<file path="src/rtl/can_edge_stamper.sv">
// CAN RX edge timestamper: filters RX, stamps filtered edges with coarse+fine time, feeds a 34-bit FIFO.
// Optional drop-report words are enabled with `define CAN_STAMP_DROP_MARK_EN.
module can_edge_stamper #(
    parameter int CW   = 24,  // CW + FW must equal 32
    parameter int FW   = 8,
    parameter int FILT = 4,
    parameter int DCW  = 16
) (
    input  logic           CLK,
    input  logic           nRST,
    input  logic           RX_IN,
    input  logic           EN,
    input  logic [FW-1:0]  FINE,
    input  logic           FULL,
    output logic [33:0]    D,
    output logic           WR,
    output logic           RX_FILT,
    output logic [DCW-1:0] DROP_CNT
);
    localparam logic [3:0]  FILT_LAST = 4'(FILT - 1);
    localparam logic [33:0] MARK_WORD = {2'b01, 32'd0};

    logic          sync1, sync2, rx_prev;
    logic [3:0]    filt_cnt;
    logic [CW-1:0] coarse;
    logic [33:0]   q [2];
    logic [1:0]    q_cnt;

    logic          edge_det, wrap, rpt, pop;
    logic [33:0]   cand [4];
    logic [2:0]    n_cand, keep, n_drop;
    logic [DCW:0]  drop_sum;

    assign edge_det = EN && (RX_FILT != rx_prev);
    assign wrap     = EN && (coarse == '1);

`ifdef CAN_STAMP_DROP_MARK_EN
    logic owe;
    // Report only into an idle path so it never competes with real words.
    assign rpt = owe && (q_cnt == 2'd0) && !FULL && !edge_det && !wrap;
`else
    assign rpt = 1'b0;
`endif

    // Queued words followed by this cycle's new words, in issue order; the head may pop immediately.
    always_comb begin
        cand    = '{default: '0};
        cand[0] = q[0];
        cand[1] = q[1];
        n_cand  = {1'b0, q_cnt};
        if (edge_det) begin
            cand[n_cand[1:0]] = {RX_FILT, 1'b0, coarse, FINE};
            n_cand = n_cand + 3'd1;
        end
        if (wrap) begin
            cand[n_cand[1:0]] = MARK_WORD;
            n_cand = n_cand + 3'd1;
        end
        if (rpt) begin
            cand[0] = {2'b11, {(32-DCW){1'b0}}, DROP_CNT};
            n_cand  = 3'd1;
        end
        pop      = (n_cand != 3'd0) && !FULL;
        keep     = n_cand - {2'b00, pop};
        n_drop   = (keep > 3'd2) ? keep - 3'd2 : 3'd0;
        drop_sum = {1'b0, DROP_CNT} + (DCW+1)'(n_drop);
    end

    always_ff @(posedge CLK or negedge nRST) begin
        if (!nRST) begin
            sync1    <= 1'b1;
            sync2    <= 1'b1;
            RX_FILT  <= 1'b1;
            rx_prev  <= 1'b1;
            filt_cnt <= '0;
            coarse   <= '0;
        end else begin
            sync1   <= RX_IN;
            sync2   <= sync1;
            rx_prev <= RX_FILT;
            if (sync2 == RX_FILT) begin
                filt_cnt <= '0;
            end else if (filt_cnt == FILT_LAST) begin
                RX_FILT  <= ~RX_FILT;
                filt_cnt <= '0;
            end else begin
                filt_cnt <= filt_cnt + 4'd1;
            end
            if (EN) coarse <= coarse + 1'b1;
        end
    end

    always_ff @(posedge CLK or negedge nRST) begin
        if (!nRST) begin
            D        <= '0;
            WR       <= 1'b0;
            q[0]     <= '0;
            q[1]     <= '0;
            q_cnt    <= '0;
            DROP_CNT <= '0;
        end else begin
            WR <= pop;
            if (pop) D <= cand[0];
            q[0]  <= pop ? cand[1] : cand[0];
            q[1]  <= pop ? cand[2] : cand[1];
            q_cnt <= (keep > 3'd2) ? 2'd2 : keep[1:0];
            if (n_drop != 3'd0) DROP_CNT <= drop_sum[DCW] ? '1 : drop_sum[DCW-1:0];
        end
    end

`ifdef CAN_STAMP_DROP_MARK_EN
    always_ff @(posedge CLK or negedge nRST) begin
        if (!nRST)                owe <= 1'b0;
        else if (n_drop != 3'd0)  owe <= 1'b1;
        else if (rpt)             owe <= 1'b0;
    end
`endif

endmodule

</file>
<file path="config.mk">
export PLATFORM = ihp-sg13g2
export DESIGN_NAME = can_edge_stamper
export DESIGN_NICKNAME = d
export VERILOG_FILES = /design/src/rtl/can_edge_stamper.sv
export SDC_FILE = /design/constraint.sdc
export NUM_CORES = 1
export LEC_CHECK = 0
export ABC_CLOCK_PERIOD_IN_PS = 4300
export BUFFER_PORTS_ARGS = -buffer_cell sg13g2_buf_4
export CAP_MARGIN = 25
export CORE_UTILIZATION = 35
export DETAILED_ROUTE_END_ITERATION = 8
export GPL_TIMING_DRIVEN = 0
export PLACE_DENSITY = 0.63
export REMOVE_ABC_BUFFERS = 1
export SKIP_CTS_REPAIR_TIMING = 1
export SLEW_MARGIN = 10
export SYNTH_ARGS = -nofsm -noshare
export SYNTH_HDL_FRONTEND = slang
export SYNTH_SLANG_ARGS = --single-unit
</file>
<file path="constraint.sdc">
create_clock -name CLK -period 4.3 [get_ports CLK]
set_input_delay 0.43 -clock CLK [delete_from_list [all_inputs] [get_ports CLK]]
set_output_delay 0.43 -clock CLK [all_outputs]
set_load 0.05 [all_outputs]
</file>
# Word-level counts from Yosys, hierarchy flattened

Cells that the tools add are included.

Bits in registers: 153
Word-level logic and storage cells: 60
Output and inout bits: 52

Bitwise operators: 7
Order comparisons: 5
Reductions and logical operators: 9
Add/subtract/negate cells: 7
Muxes and demuxes: 16
Equal/unequal tests: 4

Operator list:

| cell                                                                            | number |
|---|---|
| 136-bit 2-to-1 mux                                                              | 2 |
| 136-bit bitwise mux                                                             | 1 |
| 34-bit demux with 2-bit select                                                  | 2 |
| 34-bit 2-to-1 mux                                                               | 4 |
| 132-bit AND                                                                     | 1 |
| 132-bit NOT                                                                     | 1 |
| 24-bit by 1-bit adder with 24-bit output, second input constant                 | 1 |
| 24-bit equality test, second input constant                                     | 1 |
| 16-bit by 3-bit adder with 17-bit output                                        | 1 |
| 16-bit 2-to-1 mux                                                               | 1 |
| 3-bit 2-to-1 mux                                                                | 3 |
| 4-bit 2-to-1 mux                                                                | 2 |
| 3-bit >= comparator, second input constant                                      | 2 |
| 3-bit by 1-bit less-than comparator with 1-bit output, second input constant    | 2 |
| 2-bit NOT with 3-bit output                                                     | 2 |
| 3-bit nonzero test                                                              | 2 |
| 1-bit logical AND                                                               | 5 |
| 4-bit by 1-bit adder with 4-bit output, second input constant                   | 1 |
| 4-bit by 2-bit equality test with 1-bit output, second input constant           | 1 |
| 4-bit OR                                                                        | 1 |
| 2-bit by 1-bit adder with 3-bit output, second input constant                   | 1 |
| 3-bit by 1-bit adder with 3-bit output, second input constant                   | 1 |
| 3-bit by 2-bit greater-than comparator with 1-bit output, second input constant | 1 |
| 3-bit by 1-bit subtractor with 3-bit output                                     | 1 |
| 7 further kinds                                                                 | 8 |

# Logic depth before layout (Yosys ltp)

Gate-level depths: netlist (run 1).

Depth after elaboration: 12
Mapped depth: 13
Gate-level depth less buffers: 8

# Worst setup path before layout (run 1)

OpenSTA, ideal clock, no wires.

Path kind: input-to-reg
Start point: in EN
End point: reg q[10] in the netlist's numbering
Data required time: 4.179 ns
Stages: 12
Path slack: 2.401 ns
Arrival: 1.778 ns
Library setup time: 0.121 ns
Cells stage by stage: buf_16 -> and4_1 -> buf_8 -> nand4_1 -> nor4_1 -> and2_1 -> nand4_1 -> buf_2 -> nand3_1 -> buf_4 -> buf_8 -> o21ai_1

Cells in the longest elaborated chain, start to end: 11
Elaborated cells on any way between the ends: 18
Those cells by class: 1 x add/sub; 2 x order compare; 7 x mux; 3 x bitwise; 5 x reduce/logical

RTL lines:

| what                                                                                                               | line | text |
|---|---|---|
| from (decl)                                                                                                        | 12   | `input logic EN,` |
| 1-bit logical AND                                                                                                  | 34   | `assign edge_det = EN && (RX_FILT != rx_prev);` |
| 3-bit 2-to-1 mux                                                                                                   | 51   | `if (edge_det) begin` |
| 2-bit NOT with 3-bit output (not written as such)                                                                  | 56   | `cand[n_cand[1:0]] = MARK_WORD;` |
| 3-bit >= comparator (not written as such) or 3-bit by 1-bit less-than comparator with 1-bit output (tied branches) | 56   |  |
| 1-bit logical AND (not written as such)                                                                            | 56   |  |
| 34-bit 2-to-1 mux (not written as such)                                                                            | 56   |  |
| 34-bit demux with 2-bit select                                                                                     | 56   |  |
| 132-bit NOT (no line)                                                                                              | -    |  |
| 132-bit AND (no line)                                                                                              | -    |  |
| 136-bit 2-to-1 mux                                                                                                 | 55   | `if (wrap) begin` |
| 34-bit 2-to-1 mux (*)                                                                                              | 105  | `q[1] <= pop ? cand[2] : cand[1];` |
| to (decl)                                                                                                          | 26   | `logic [33:0] q [2];` |

Mark *: on every way between the ends. The rest lies on a longest branch, timed or not.
A chain may end at the register's enable or synchronous reset.

# Final worst setup path (run 1)

Start point: in EN
End point: reg q[36] in the netlist's numbering

Cells in the longest elaborated chain, start to end: 11
Elaborated cells on any way between the ends: 18
Those cells by class: 1 x add/sub; 2 x order compare; 7 x mux; 3 x bitwise; 5 x reduce/logical

RTL lines:

| what                                                                                                               | line | text |
|---|---|---|
| 1-bit logical AND                                                                                                  | 34   |  |
| 3-bit 2-to-1 mux                                                                                                   | 51   |  |
| 2-bit NOT with 3-bit output (not written as such)                                                                  | 56   |  |
| 3-bit >= comparator (not written as such) or 3-bit by 1-bit less-than comparator with 1-bit output (tied branches) | 56   |  |
| 1-bit logical AND (not written as such)                                                                            | 56   |  |
| 34-bit 2-to-1 mux (not written as such)                                                                            | 56   |  |
| 34-bit demux with 2-bit select                                                                                     | 56   |  |
| 132-bit NOT (no line)                                                                                              | -    |  |
| 132-bit AND (no line)                                                                                              | -    |  |
| 136-bit 2-to-1 mux                                                                                                 | 55   |  |
| 34-bit 2-to-1 mux (*)                                                                                              | 104  | `q[0] <= pop ? cand[1] : cand[0];` |

Marked as above.

==> impl_metrics.py, run 1 <==
metrics = {
    "route": {
        "ant_nets": 0,
        "drc": 0,
        "wl_per_cell_um": 28.3,
        "totalWireLength_um": 26300,
        "viasPerCell": 6.30,
        "vias": 5855,
        "first_iter_violations": 310,
        "firstDrtPassIters": 4,
    },
    "placed_design": {
        "place.gp.congestion": 0.459,
        "dpl.hpwl_um": 18800,
        "port_buffers": 64,
        "dp_cells": 874,
        "placed_area_um2": 14800,
        "preCtsSetupSlack_ps": 828,
    },
    "power": {
        "pwr-share-seq_pct": 47.9,
        "power.density_nw_per_um2": 298,
        "leakage_nw": 1540,
        "pwr-share-clk_pct": 32.8,
        "total_power_mw": 4.86,
        "p_sw_mw": 1.14,
        "switching_share_pct": 23.5,
        "ir_worst_vdd_uv": 26100,
        "internal_power_mw": 3.72,
        "p_comb_share_pct": 19.2,
    },
    "setup_path": {
        "critPathSlowestCell": "nand4_1",
        "path_max_fanout": 8,
        "critPathBufInv": 8,
        "startpoint_type": "input port",
        "path_class": "input port to flop",
        "critical-path-top-delay-family": "buffers and inverters",
        "crit_chain": "buf_4, buf_1, and4_1, nand4_1, o21ai_1, nor2_1, a21o_1, buf_1, buf_1, inv_2, buf_1, buf_1, buf_1, nand3_1, o21ai_1",
        "cpPeakStageDelay_ps": 460,
        "worst_path_most_repeated_cell": "buf_1",
        "crit_path_end_kind": "flop",
        "arrival_ps": 3330,
        "cp.required_ps": 4540,
    },
    "sta": {
        "setup_violations": 0,
        "fin_crit_sh_pct": 72.0,
        "fin_skew_ps": 14.4,
        "hold_viol_final": 0,
        "fmax_mhz": 323,
        "rsz0062_at_grt": "no",
        "hold_ws_ps": 183,
        "worst_slew_pin_slew_ps": 479,
        "fin_crit_ps": 3100,
        "setup_slack_ps": 1200,
        "max-slew-margin-rel_pct": 80.9,
        "drv_fanout": 1,
        "tns_ps": 0,
        "slew_violations": 0,
    },
    "global_route": {
        "grt_first_pass_wirelength_um": 41400,
        "grtUsageTotal_pct": 6.42,
        "antenna_found_initial": 0,
        "grt_overflow": 0,
        "grt_pass1_vias": 6073,
        "grt_max_degree": 17,
    },
    "die": {
        "die_w_um": 235,
        "die-height_um": 235,
        "dieArea_um2": 55200,
        "n_tap_cell": 0,
        "core_area_um2": 39200,
        "num_rows": 52,
        "start_util_pct": 35.7,
        "io_pins": 65,
    },
    "logic_synthesis": {
        "yosysSeqAreaShare_pct": 53.5,
        "synthesis.area_um2": 14000,
        "synth-main-ff-cell": "dfrbpq_1",
        "synth-seq-cells": 153,
        "syn_avg_cell_area_um2": 17.8,
        "syn-instance-count": 786,
        "yosysWarnings": 1,
        "synthDistinctLibCells": 33,
    },
    "final_layout": {
        "num_antenna_cells": 0,
        "final_core_util_pct": 41.6,
        "nFillCells": 2344,
        "final_common_cell": "dfrbpq_1",
        "layout.cells.non_filler": 930,
        "layout_common_cells": "dfrbpq_1, nand2_1, o21ai_1",
        "area_growth_pct": 16.7,
        "final_nets": 938,
        "finalInstanceArea_um2": 16300,
        "layout-drive-gt1-share_pct": 13.0,
    },
    "job": {
        "drv_cap": 0,
    },
    "status": {
        "violations": "max-fanout violations",
        "status": "finished, violations left",
    },
    "clock_tree": {
        "path_clk_slew_ps": 30,
        "h-tree-depth": 5,
        "clock_latency_ps": 370,
        "ctsRootBufferMaster": "buf_8",
        "cts_tree": "done",
        "numCtsBuffers": 49,
        "cts_max_path_buffers": 3,
        "clock_sinks": 153,
    },
    "worst_hold_path": {
        "hold_path_class": "input port to flop",
    },
}
## worst paths after layout
path	to	cells after the start	slack (ps)	startpoint
setup / recovery	q[36]	15	1200	EN
max in group asynchronous	WR	5	3060	nRST
hold reg to reg	sync2	0	190	sync1
hold / removal	sync1	2	180	RX_IN
min in group asynchronous	q_cnt[1]	2	490	nRST
setup reg to reg	q[36]	13	1270	coarse[2]
## Yosys cell counts (all sizes together), types with 4 or more instances
| cell | instances | share of area [%] |
|---|---|---|
| dfrbpq | 153 | 54 |
| nand2 | 128 | 6.6 |
| o21ai | 120 | 7.8 |
| mux2 | 76 | 9.9 |
| buf | 72 | 5.9 |
| nand3 | 55 | 3.6 |
| inv | 44 | 1.7 |
| nor2 | 24 | 1.3 |
| xnor2 | 20 | 2.1 |
| nand4 | 14 | 1.1 |
| a21oi | 13 | 0.92 |
| and2 | 13 | 0.84 |
| and4 | 10 | 1.1 |
| xor2 | 10 | 1.0 |
| nor3 | 9 | 0.63 |
| and3 | 6 | 0.54 |
| nand2b | 4 | 0.26 |
## sequential cells by signal, indices dropped and copies added, names as in the netlist
name,cells
filt_cnt,4
sync1,1
DROP_CNT,16
q,68
q_cnt,2
rx_prev,1
D,34
RX_FILT,1
WR,1
sync2,1
coarse,24
## area by class of cell
type,instances,area (um2),share of cell area [%]
Clock buffer,49,1500,9.20
Clock inverter,7,38.1,0.233
Sequential cell,153,7500,45.9
Multi-Input combinational cell,517,5440,33.3
Inverter,44,241,1.48
Timing Repair Buffer,160,1630,9.95
## worst reg2reg max path, stage by stage, from the launching register on
cell	delay, ps
dfrbpq_1	240
and4_1	290
nand4_1	460
o21ai_1	360
nor2_1	110
a21o_1	210
buf_1	170
buf_1	170
inv_2	50
buf_1	170
buf_1	260
buf_1	230
nand3_1	110
o21ai_1	60
## metal layers
metal	wire, um	GRT usage, %	share of wire (%)	up-vias
Metal5	0	0	0	-
Metal4	286	0	1.1	0
Metal2	14400	16.2	55	2727
Metal3	11600	10.1	44	61
Metal1	-	-	-	3067
## logic make-up (layout without fill, tap and decap cells)
| logic type | after synthesis | after routing | synth area share [%] |
|---|---|---|---|
| compound gates | 142 | 142 | 9.51 |
| xor+xnor | 30 | 30 | 3.11 |
| buf+inv | 116 | 260 | 7.62 |
| flops | 153 | 153 | 53.5 |
| mux | 76 | 76 | 9.86 |
| simple gates | 269 | 269 | 16.4 |
## power by group through the flow
stage / registers (mW) / clock network, mW / logic (mW)
2_1_floorplan: 2.44 / 0 / 0.520
3_3_place_gp: 2.36 / 0 / 0.899
3_5_place_dp: 2.35 / 0 / 0.942
4_1_cts: 2.33 / 1.61 / 0.946
5_1_grt: 2.35 / 1.68 / 1.03
6_report: 2.33 / 1.60 / 0.936
No activity file was read; power rests on OpenSTA's default activity.
==> inputs of run 2 (changes only) <==
ABC_CLOCK_PERIOD_IN_PS = 2640   (was 4300)
PLACE_DENSITY = 0.65   (was 0.63)
clock period = 2.64 ns   (was 4.3 ns; I/O delays follow)
==> run 2 against run 1 <==
The flow still finishes with violations (max-fanout violations). Clock skew is 8.5 ps lower. Global-route usage hardly changed. First-iteration DRC count is 1.3% lower. Die area stayed put. Sequential power is 63% higher. Worst hold slack worse by 120 ps. Cell count is 1.1% higher. Wire length is 0.26% higher. Largest power group unchanged.
==> impl_metrics.py, run 2 (synthesis results as in run 1) <==
metrics = {
    "status": {
        "status": "finished, violations left",
        "violations": "max-fanout violations",
    },
    "die": {
        "io_pins": 65,
        "num_rows": 52,
        "dieArea_um2": 55200,
        "die-height_um": 235,
        "core_area_um2": 39200,
        "start_util_pct": 35.7,
        "n_tap_cell": 0,
        "die_w_um": 235,
    },
    "sta": {
        "fmax_mhz": 408,
        "slew_violations": 0,
        "fin_skew_ps": 5.94,
        "worst_slew_pin_slew_ps": 316,
        "drv_fanout": 1,
        "fin_crit_ps": 2450,
        "setup_violations": 0,
        "fin_crit_sh_pct": 92.9,
        "hold_viol_final": 0,
        "max-slew-margin-rel_pct": 87.4,
    },
    "route": {
        "top_layer": "Metal4",
        "wl_metal4_um": 298,
        "dr_wl_metal3_um": 11900,
        "wl_per_cell_um": 28.0,
        "vias": 5797,
        "ant_nets": 0,
        "totalWireLength_um": 26300,
        "wl_metal2_um": 14100,
        "first_iter_violations": 306,
        "viasPerCell": 6.17,
        "drc": 0,
        "firstDrtPassIters": 4,
    },
    "setup_path": {
        "crit_path_end_kind": "flop",
        "timing.rr.start": "coarse[0]",
        "path_class": "flop to flop",
        "cp.required_ps": 2880,
        "startpoint_type": "flop",
        "path_max_fanout": 8,
        "r2r_cells": 14,
        "startpoint": "coarse[0]",
        "arrival_ps": 2690,
    },
    "clock_tree": {
        "cts_max_path_buffers": 3,
        "h-tree-depth": 5,
        "clock_sinks": 153,
        "numCtsBuffers": 49,
        "ctsRootBufferMaster": "buf_8",
        "path_clk_slew_ps": 30,
        "clock_latency_ps": 370,
        "cts_tree": "done",
    },
    "global_route": {
        "antenna_found_initial": 0,
        "grt_max_degree": 17,
        "grt_pass1_vias": 6078,
        "grt_overflow": 0,
        "grt_first_pass_wirelength_um": 41500,
        "grtUsageTotal_pct": 6.41,
    },
    "final_layout": {
        "area_growth_pct": 17.6,
        "final_core_util_pct": 42.0,
        "layout.cells.non_filler": 940,
        "layout_common_cells": "dfrbpq_1, nand2_1, o21ai_1",
        "final_common_cell": "dfrbpq_1",
        "largest_register": "q",
        "top_regs": "q (68), D (34), coarse (24)",
        "largest_register_ffs": 68,
        "num_antenna_cells": 0,
        "final_nets": 948,
        "layout-drive-gt1-share_pct": 14.0,
    },
    "job": {
        "drv_cap": 0,
    },
    "placed_design": {
        "port_buffers": 64,
        "dp_cells": 873,
        "dpl.hpwl_um": 18800,
        "place.gp.congestion": 0.455,
    },
    "power": {
        "power.density_nw_per_um2": 483,
        "leakage_nw": 1530,
        "ir_worst_vdd_uv": 7330,
    },
    "worst_hold_path": {
        "hold_path_class": "input port to flop",
        "hold_start": "FINE[7]",
        "min_path_cells": 3,
    },
}
==> run 2: cell types whose count changed in the layout (fill, tap and decap cells not counted), sizes merged <==
| cell | delta |
|---|---|
| buf | +9 |
| dlygate4sd3 | +1 |
==> run 2: cell type report <==
type / instances / area [um2]
fillers: 2361 / 22800
flip-flops and latches: 153 / 7500
multi-input cells: 517 / 5450
repair buffers: 170 / 1730
clock buffers: 49 / 1500
inverters: 44 / 241
clock inverters: 7 / 38.1
==> run 2: worst max-delay path, stage by stage, from the launching register on <==
cell      delay [ps]
dfrbpq_1         260
and4_2           270
nand4_1          140
buf_4            130
o21ai_1          150
nor2_1            80
a21o_1           160
buf_1            170
buf_2            180
buf_1            190
inv_2             70
buf_1            170
buf_1            210
nand3_1          100
o21ai_1           50
==> run 2: where the power goes <==
group          total, mW  switching, mW  internal [mW]
logic               1.55          0.928          0.618
registers           3.80          0.147           3.65
clock network       2.60          0.799           1.80
total               7.95           1.87           6.07
==> run 2: path summary, 6_finish.rpt <==
check	end	slack, ps
worst min register to register	sync2	190
max in group asynchronous	D[21]	1610
worst max register to register	q[64]	190
min in group asynchronous	q_cnt[1]	260
worst max-delay path	q[64]	190
worst min-delay path	q[7]	60
==> run 2: metrics by stage <==
stage | instance area, um2 | worst slack, ps | hold slack (ps) | power (mW) | TNS, ps
2_1_floorplan | 13200 | -357 | 184 | 4.82 | -16200
3_3_place_gp | 14100 | -2510 | 185 | 5.31 | -152650
3_5_place_dp | 14800 | -655 | 184 | 5.37 | -32970
4_1_cts | 16300 | -392 | -3.62 | 7.97 | -14510
5_1_grt | 16500 | -28.4 | 40.4 | 8.27 | -170
6_report | 16500 | 188 | 61.7 | 7.95 | 0
==> run 2: routing by layer <==
| layer | vias up | global-route usage, % |
|---|---|---|
| Metal2 | 2655 | 15.8 |
| Metal5 | - | 0 |
| Metal3 | 62 | 10.4 |
| Metal4 | 0 | 0 |
| Metal1 | 3080 | - |
==> inputs of run 3 (changes only) <==
BUFFER_PORTS_ARGS = -buffer_cell sg13g2_buf_2   (was -buffer_cell sg13g2_buf_4)
==> run 3 against run 2 <==
The flow still finishes with violations (max-fanout violations). Critical path type unchanged. Via count up 2.9%. Core utilization is 0.88 points lower. Non-clock buffer count rose by 1. Worst hold slack improved by 4.1 ps. Largest cell class unchanged.
==> impl_metrics.py, run 3 (synthesis results as in run 1) <==
metrics = {
    "placed_design": {
        "dpl.hpwl_um": 18900,
        "place.gp.congestion": 0.455,
        "port_buffers": 64,
        "preCtsSetupSlack_ps": -613,
        "dp_cells": 874,
        "placed_area_um2": 14500,
    },
    "worst_hold_path": {
        "hold_path_class": "input port to flop",
    },
    "die": {
        "core_area_um2": 39200,
        "n_tap_cell": 0,
        "start_util_pct": 35.7,
        "dieArea_um2": 55200,
        "die-height_um": 235,
        "die_w_um": 235,
        "num_rows": 52,
        "io_pins": 65,
    },
    "setup_path": {
        "crit_path_end_kind": "flop",
        "startpoint_type": "flop",
        "critical-path-top-delay-family": "buffers and inverters",
        "cp.required_ps": 2890,
        "path_max_fanout": 8,
        "critPathSlowestCell": "dfrbpq_1",
        "critPathBufInv": 5,
        "arrival_ps": 2650,
        "cpPeakStageDelay_ps": 270,
        "worst_path_most_repeated_cell": "buf_1",
        "path_class": "flop to flop",
        "crit_chain": "and4_2, nand4_1, o21ai_1, nor2_1, a21o_1, buf_1, buf_1, inv_2, buf_1, buf_1, nand3_1, o21ai_1",
    },
    "global_route": {
        "grt_first_pass_wirelength_um": 41600,
        "grt_overflow": 0,
        "grt_max_degree": 17,
        "antenna_found_initial": 0,
        "grt_pass1_vias": 6149,
        "grtUsageTotal_pct": 6.41,
    },
    "final_layout": {
        "largest_register_ffs": 68,
        "layout-drive-gt1-share_pct": 13.7,
        "layout.cells.non_filler": 941,
        "area_growth_pct": 15.1,
        "finalInstanceArea_um2": 16100,
        "layout_common_cells": "dfrbpq_1, nand2_1, o21ai_1",
        "num_antenna_cells": 0,
        "largest_register": "q",
        "final_common_cell": "dfrbpq_1",
        "final_nets": 949,
        "top_regs": "q (68), D (34), coarse (24)",
    },
    "clock_tree": {
        "numCtsBuffers": 49,
        "clock_sinks": 153,
        "h-tree-depth": 5,
        "cts_tree": "done",
        "ctsRootBufferMaster": "buf_8",
        "clock_latency_ps": 380,
        "cts_max_path_buffers": 3,
        "path_clk_slew_ps": 30,
    },
    "route": {
        "first_iter_violations": 314,
        "totalWireLength_um": 26400,
        "dr_wl_metal3_um": 11700,
        "wl_metal4_um": 553,
        "ant_nets": 0,
        "vias": 5968,
        "wl_metal2_um": 14200,
        "firstDrtPassIters": 4,
        "wl_per_cell_um": 28.1,
        "drc": 0,
        "viasPerCell": 6.34,
    },
    "status": {
        "status": "finished, violations left",
        "violations": "max-fanout violations",
    },
    "sta": {
        "slew_violations": 0,
        "max-slew-margin-rel_pct": 87.9,
        "setup_violations": 0,
        "hold_viol_final": 0,
        "worst_slew_pin_slew_ps": 304,
        "drv_fanout": 1,
        "fin_crit_ps": 2400,
        "rsz0062_at_grt": "no",
        "fmax_mhz": 417,
        "setup_slack_ps": 241,
        "hold_ws_ps": 65.8,
        "fin_skew_ps": 12.0,
        "fin_crit_sh_pct": 90.9,
    },
    "power": {
        "leakage_nw": 1540,
        "power.density_nw_per_um2": 490,
        "ir_worst_vdd_uv": 23700,
    },
    "job": {
        "drv_cap": 0,
    },
}
[run 3: cell count changes in the layout (fill, tap and decap cells not counted), sizes merged]
cell	change
buf	+1
[run 3: layout make-up]
class	count	area (um2)
Clock buffer	49	1500
Clock inverter	7	38.1
Fill cell	2380	23100
Inverter	44	241
Multi-Input combinational cell	517	5450
Sequential cell	153	7500
Timing Repair Buffer	171	1390
[run 3: final timing paths]
kind,from,endpoint,slack [ps],cells after the start
worst max register to register,coarse[13],q[40],240,12
worst max-delay path,coarse[13],q[40],240,12
worst min-delay path,FINE[3],q[3],70,3
max in group asynchronous,nRST,D[21],1670,5
worst min register to register,sync1,sync2,190,0
min in group asynchronous,nRST,D[32],240,2
[run 3: power breakdown]
part | internal (mW) | switching [mW]
Sequential | 3.65 | 0.142
Combinational | 0.564 | 0.928
Clock | 1.80 | 0.805
[run 3: through the flow]
step / utilization (%) / total power [mW] / TNS [ps]
2_1_floorplan: - / 4.82 / -16200
3_3_place_gp: 35.0 / 5.26 / -151250
3_5_place_dp: 36.8 / 5.31 / -26150
4_1_cts: 40.8 / 7.92 / -8640
5_1_grt: 41.1 / 8.19 / 0
6_report: 41.1 / 7.90 / 0
[run 3: per-layer routing]
| metal | track usage [%] | up-vias | part of all wire [%] |
|---|---|---|---|
| Metal1 | - | 3085 | - |
| Metal2 | 15.8 | 2769 | 54 |
| Metal3 | 10.3 | 112 | 44 |
| Metal4 | 0.0630 | 2 | 2.1 |
| Metal5 | 0 | - | 0.011 |
[run 3: worst reg2reg max path, delay by kind of cell (launching register included)]
kind	cells	stage delay, ps
AOI/OAI and AO/OA	3	450
and+or+nand+nor	4	740
buffers and inverters	5	830
DFF	1	270
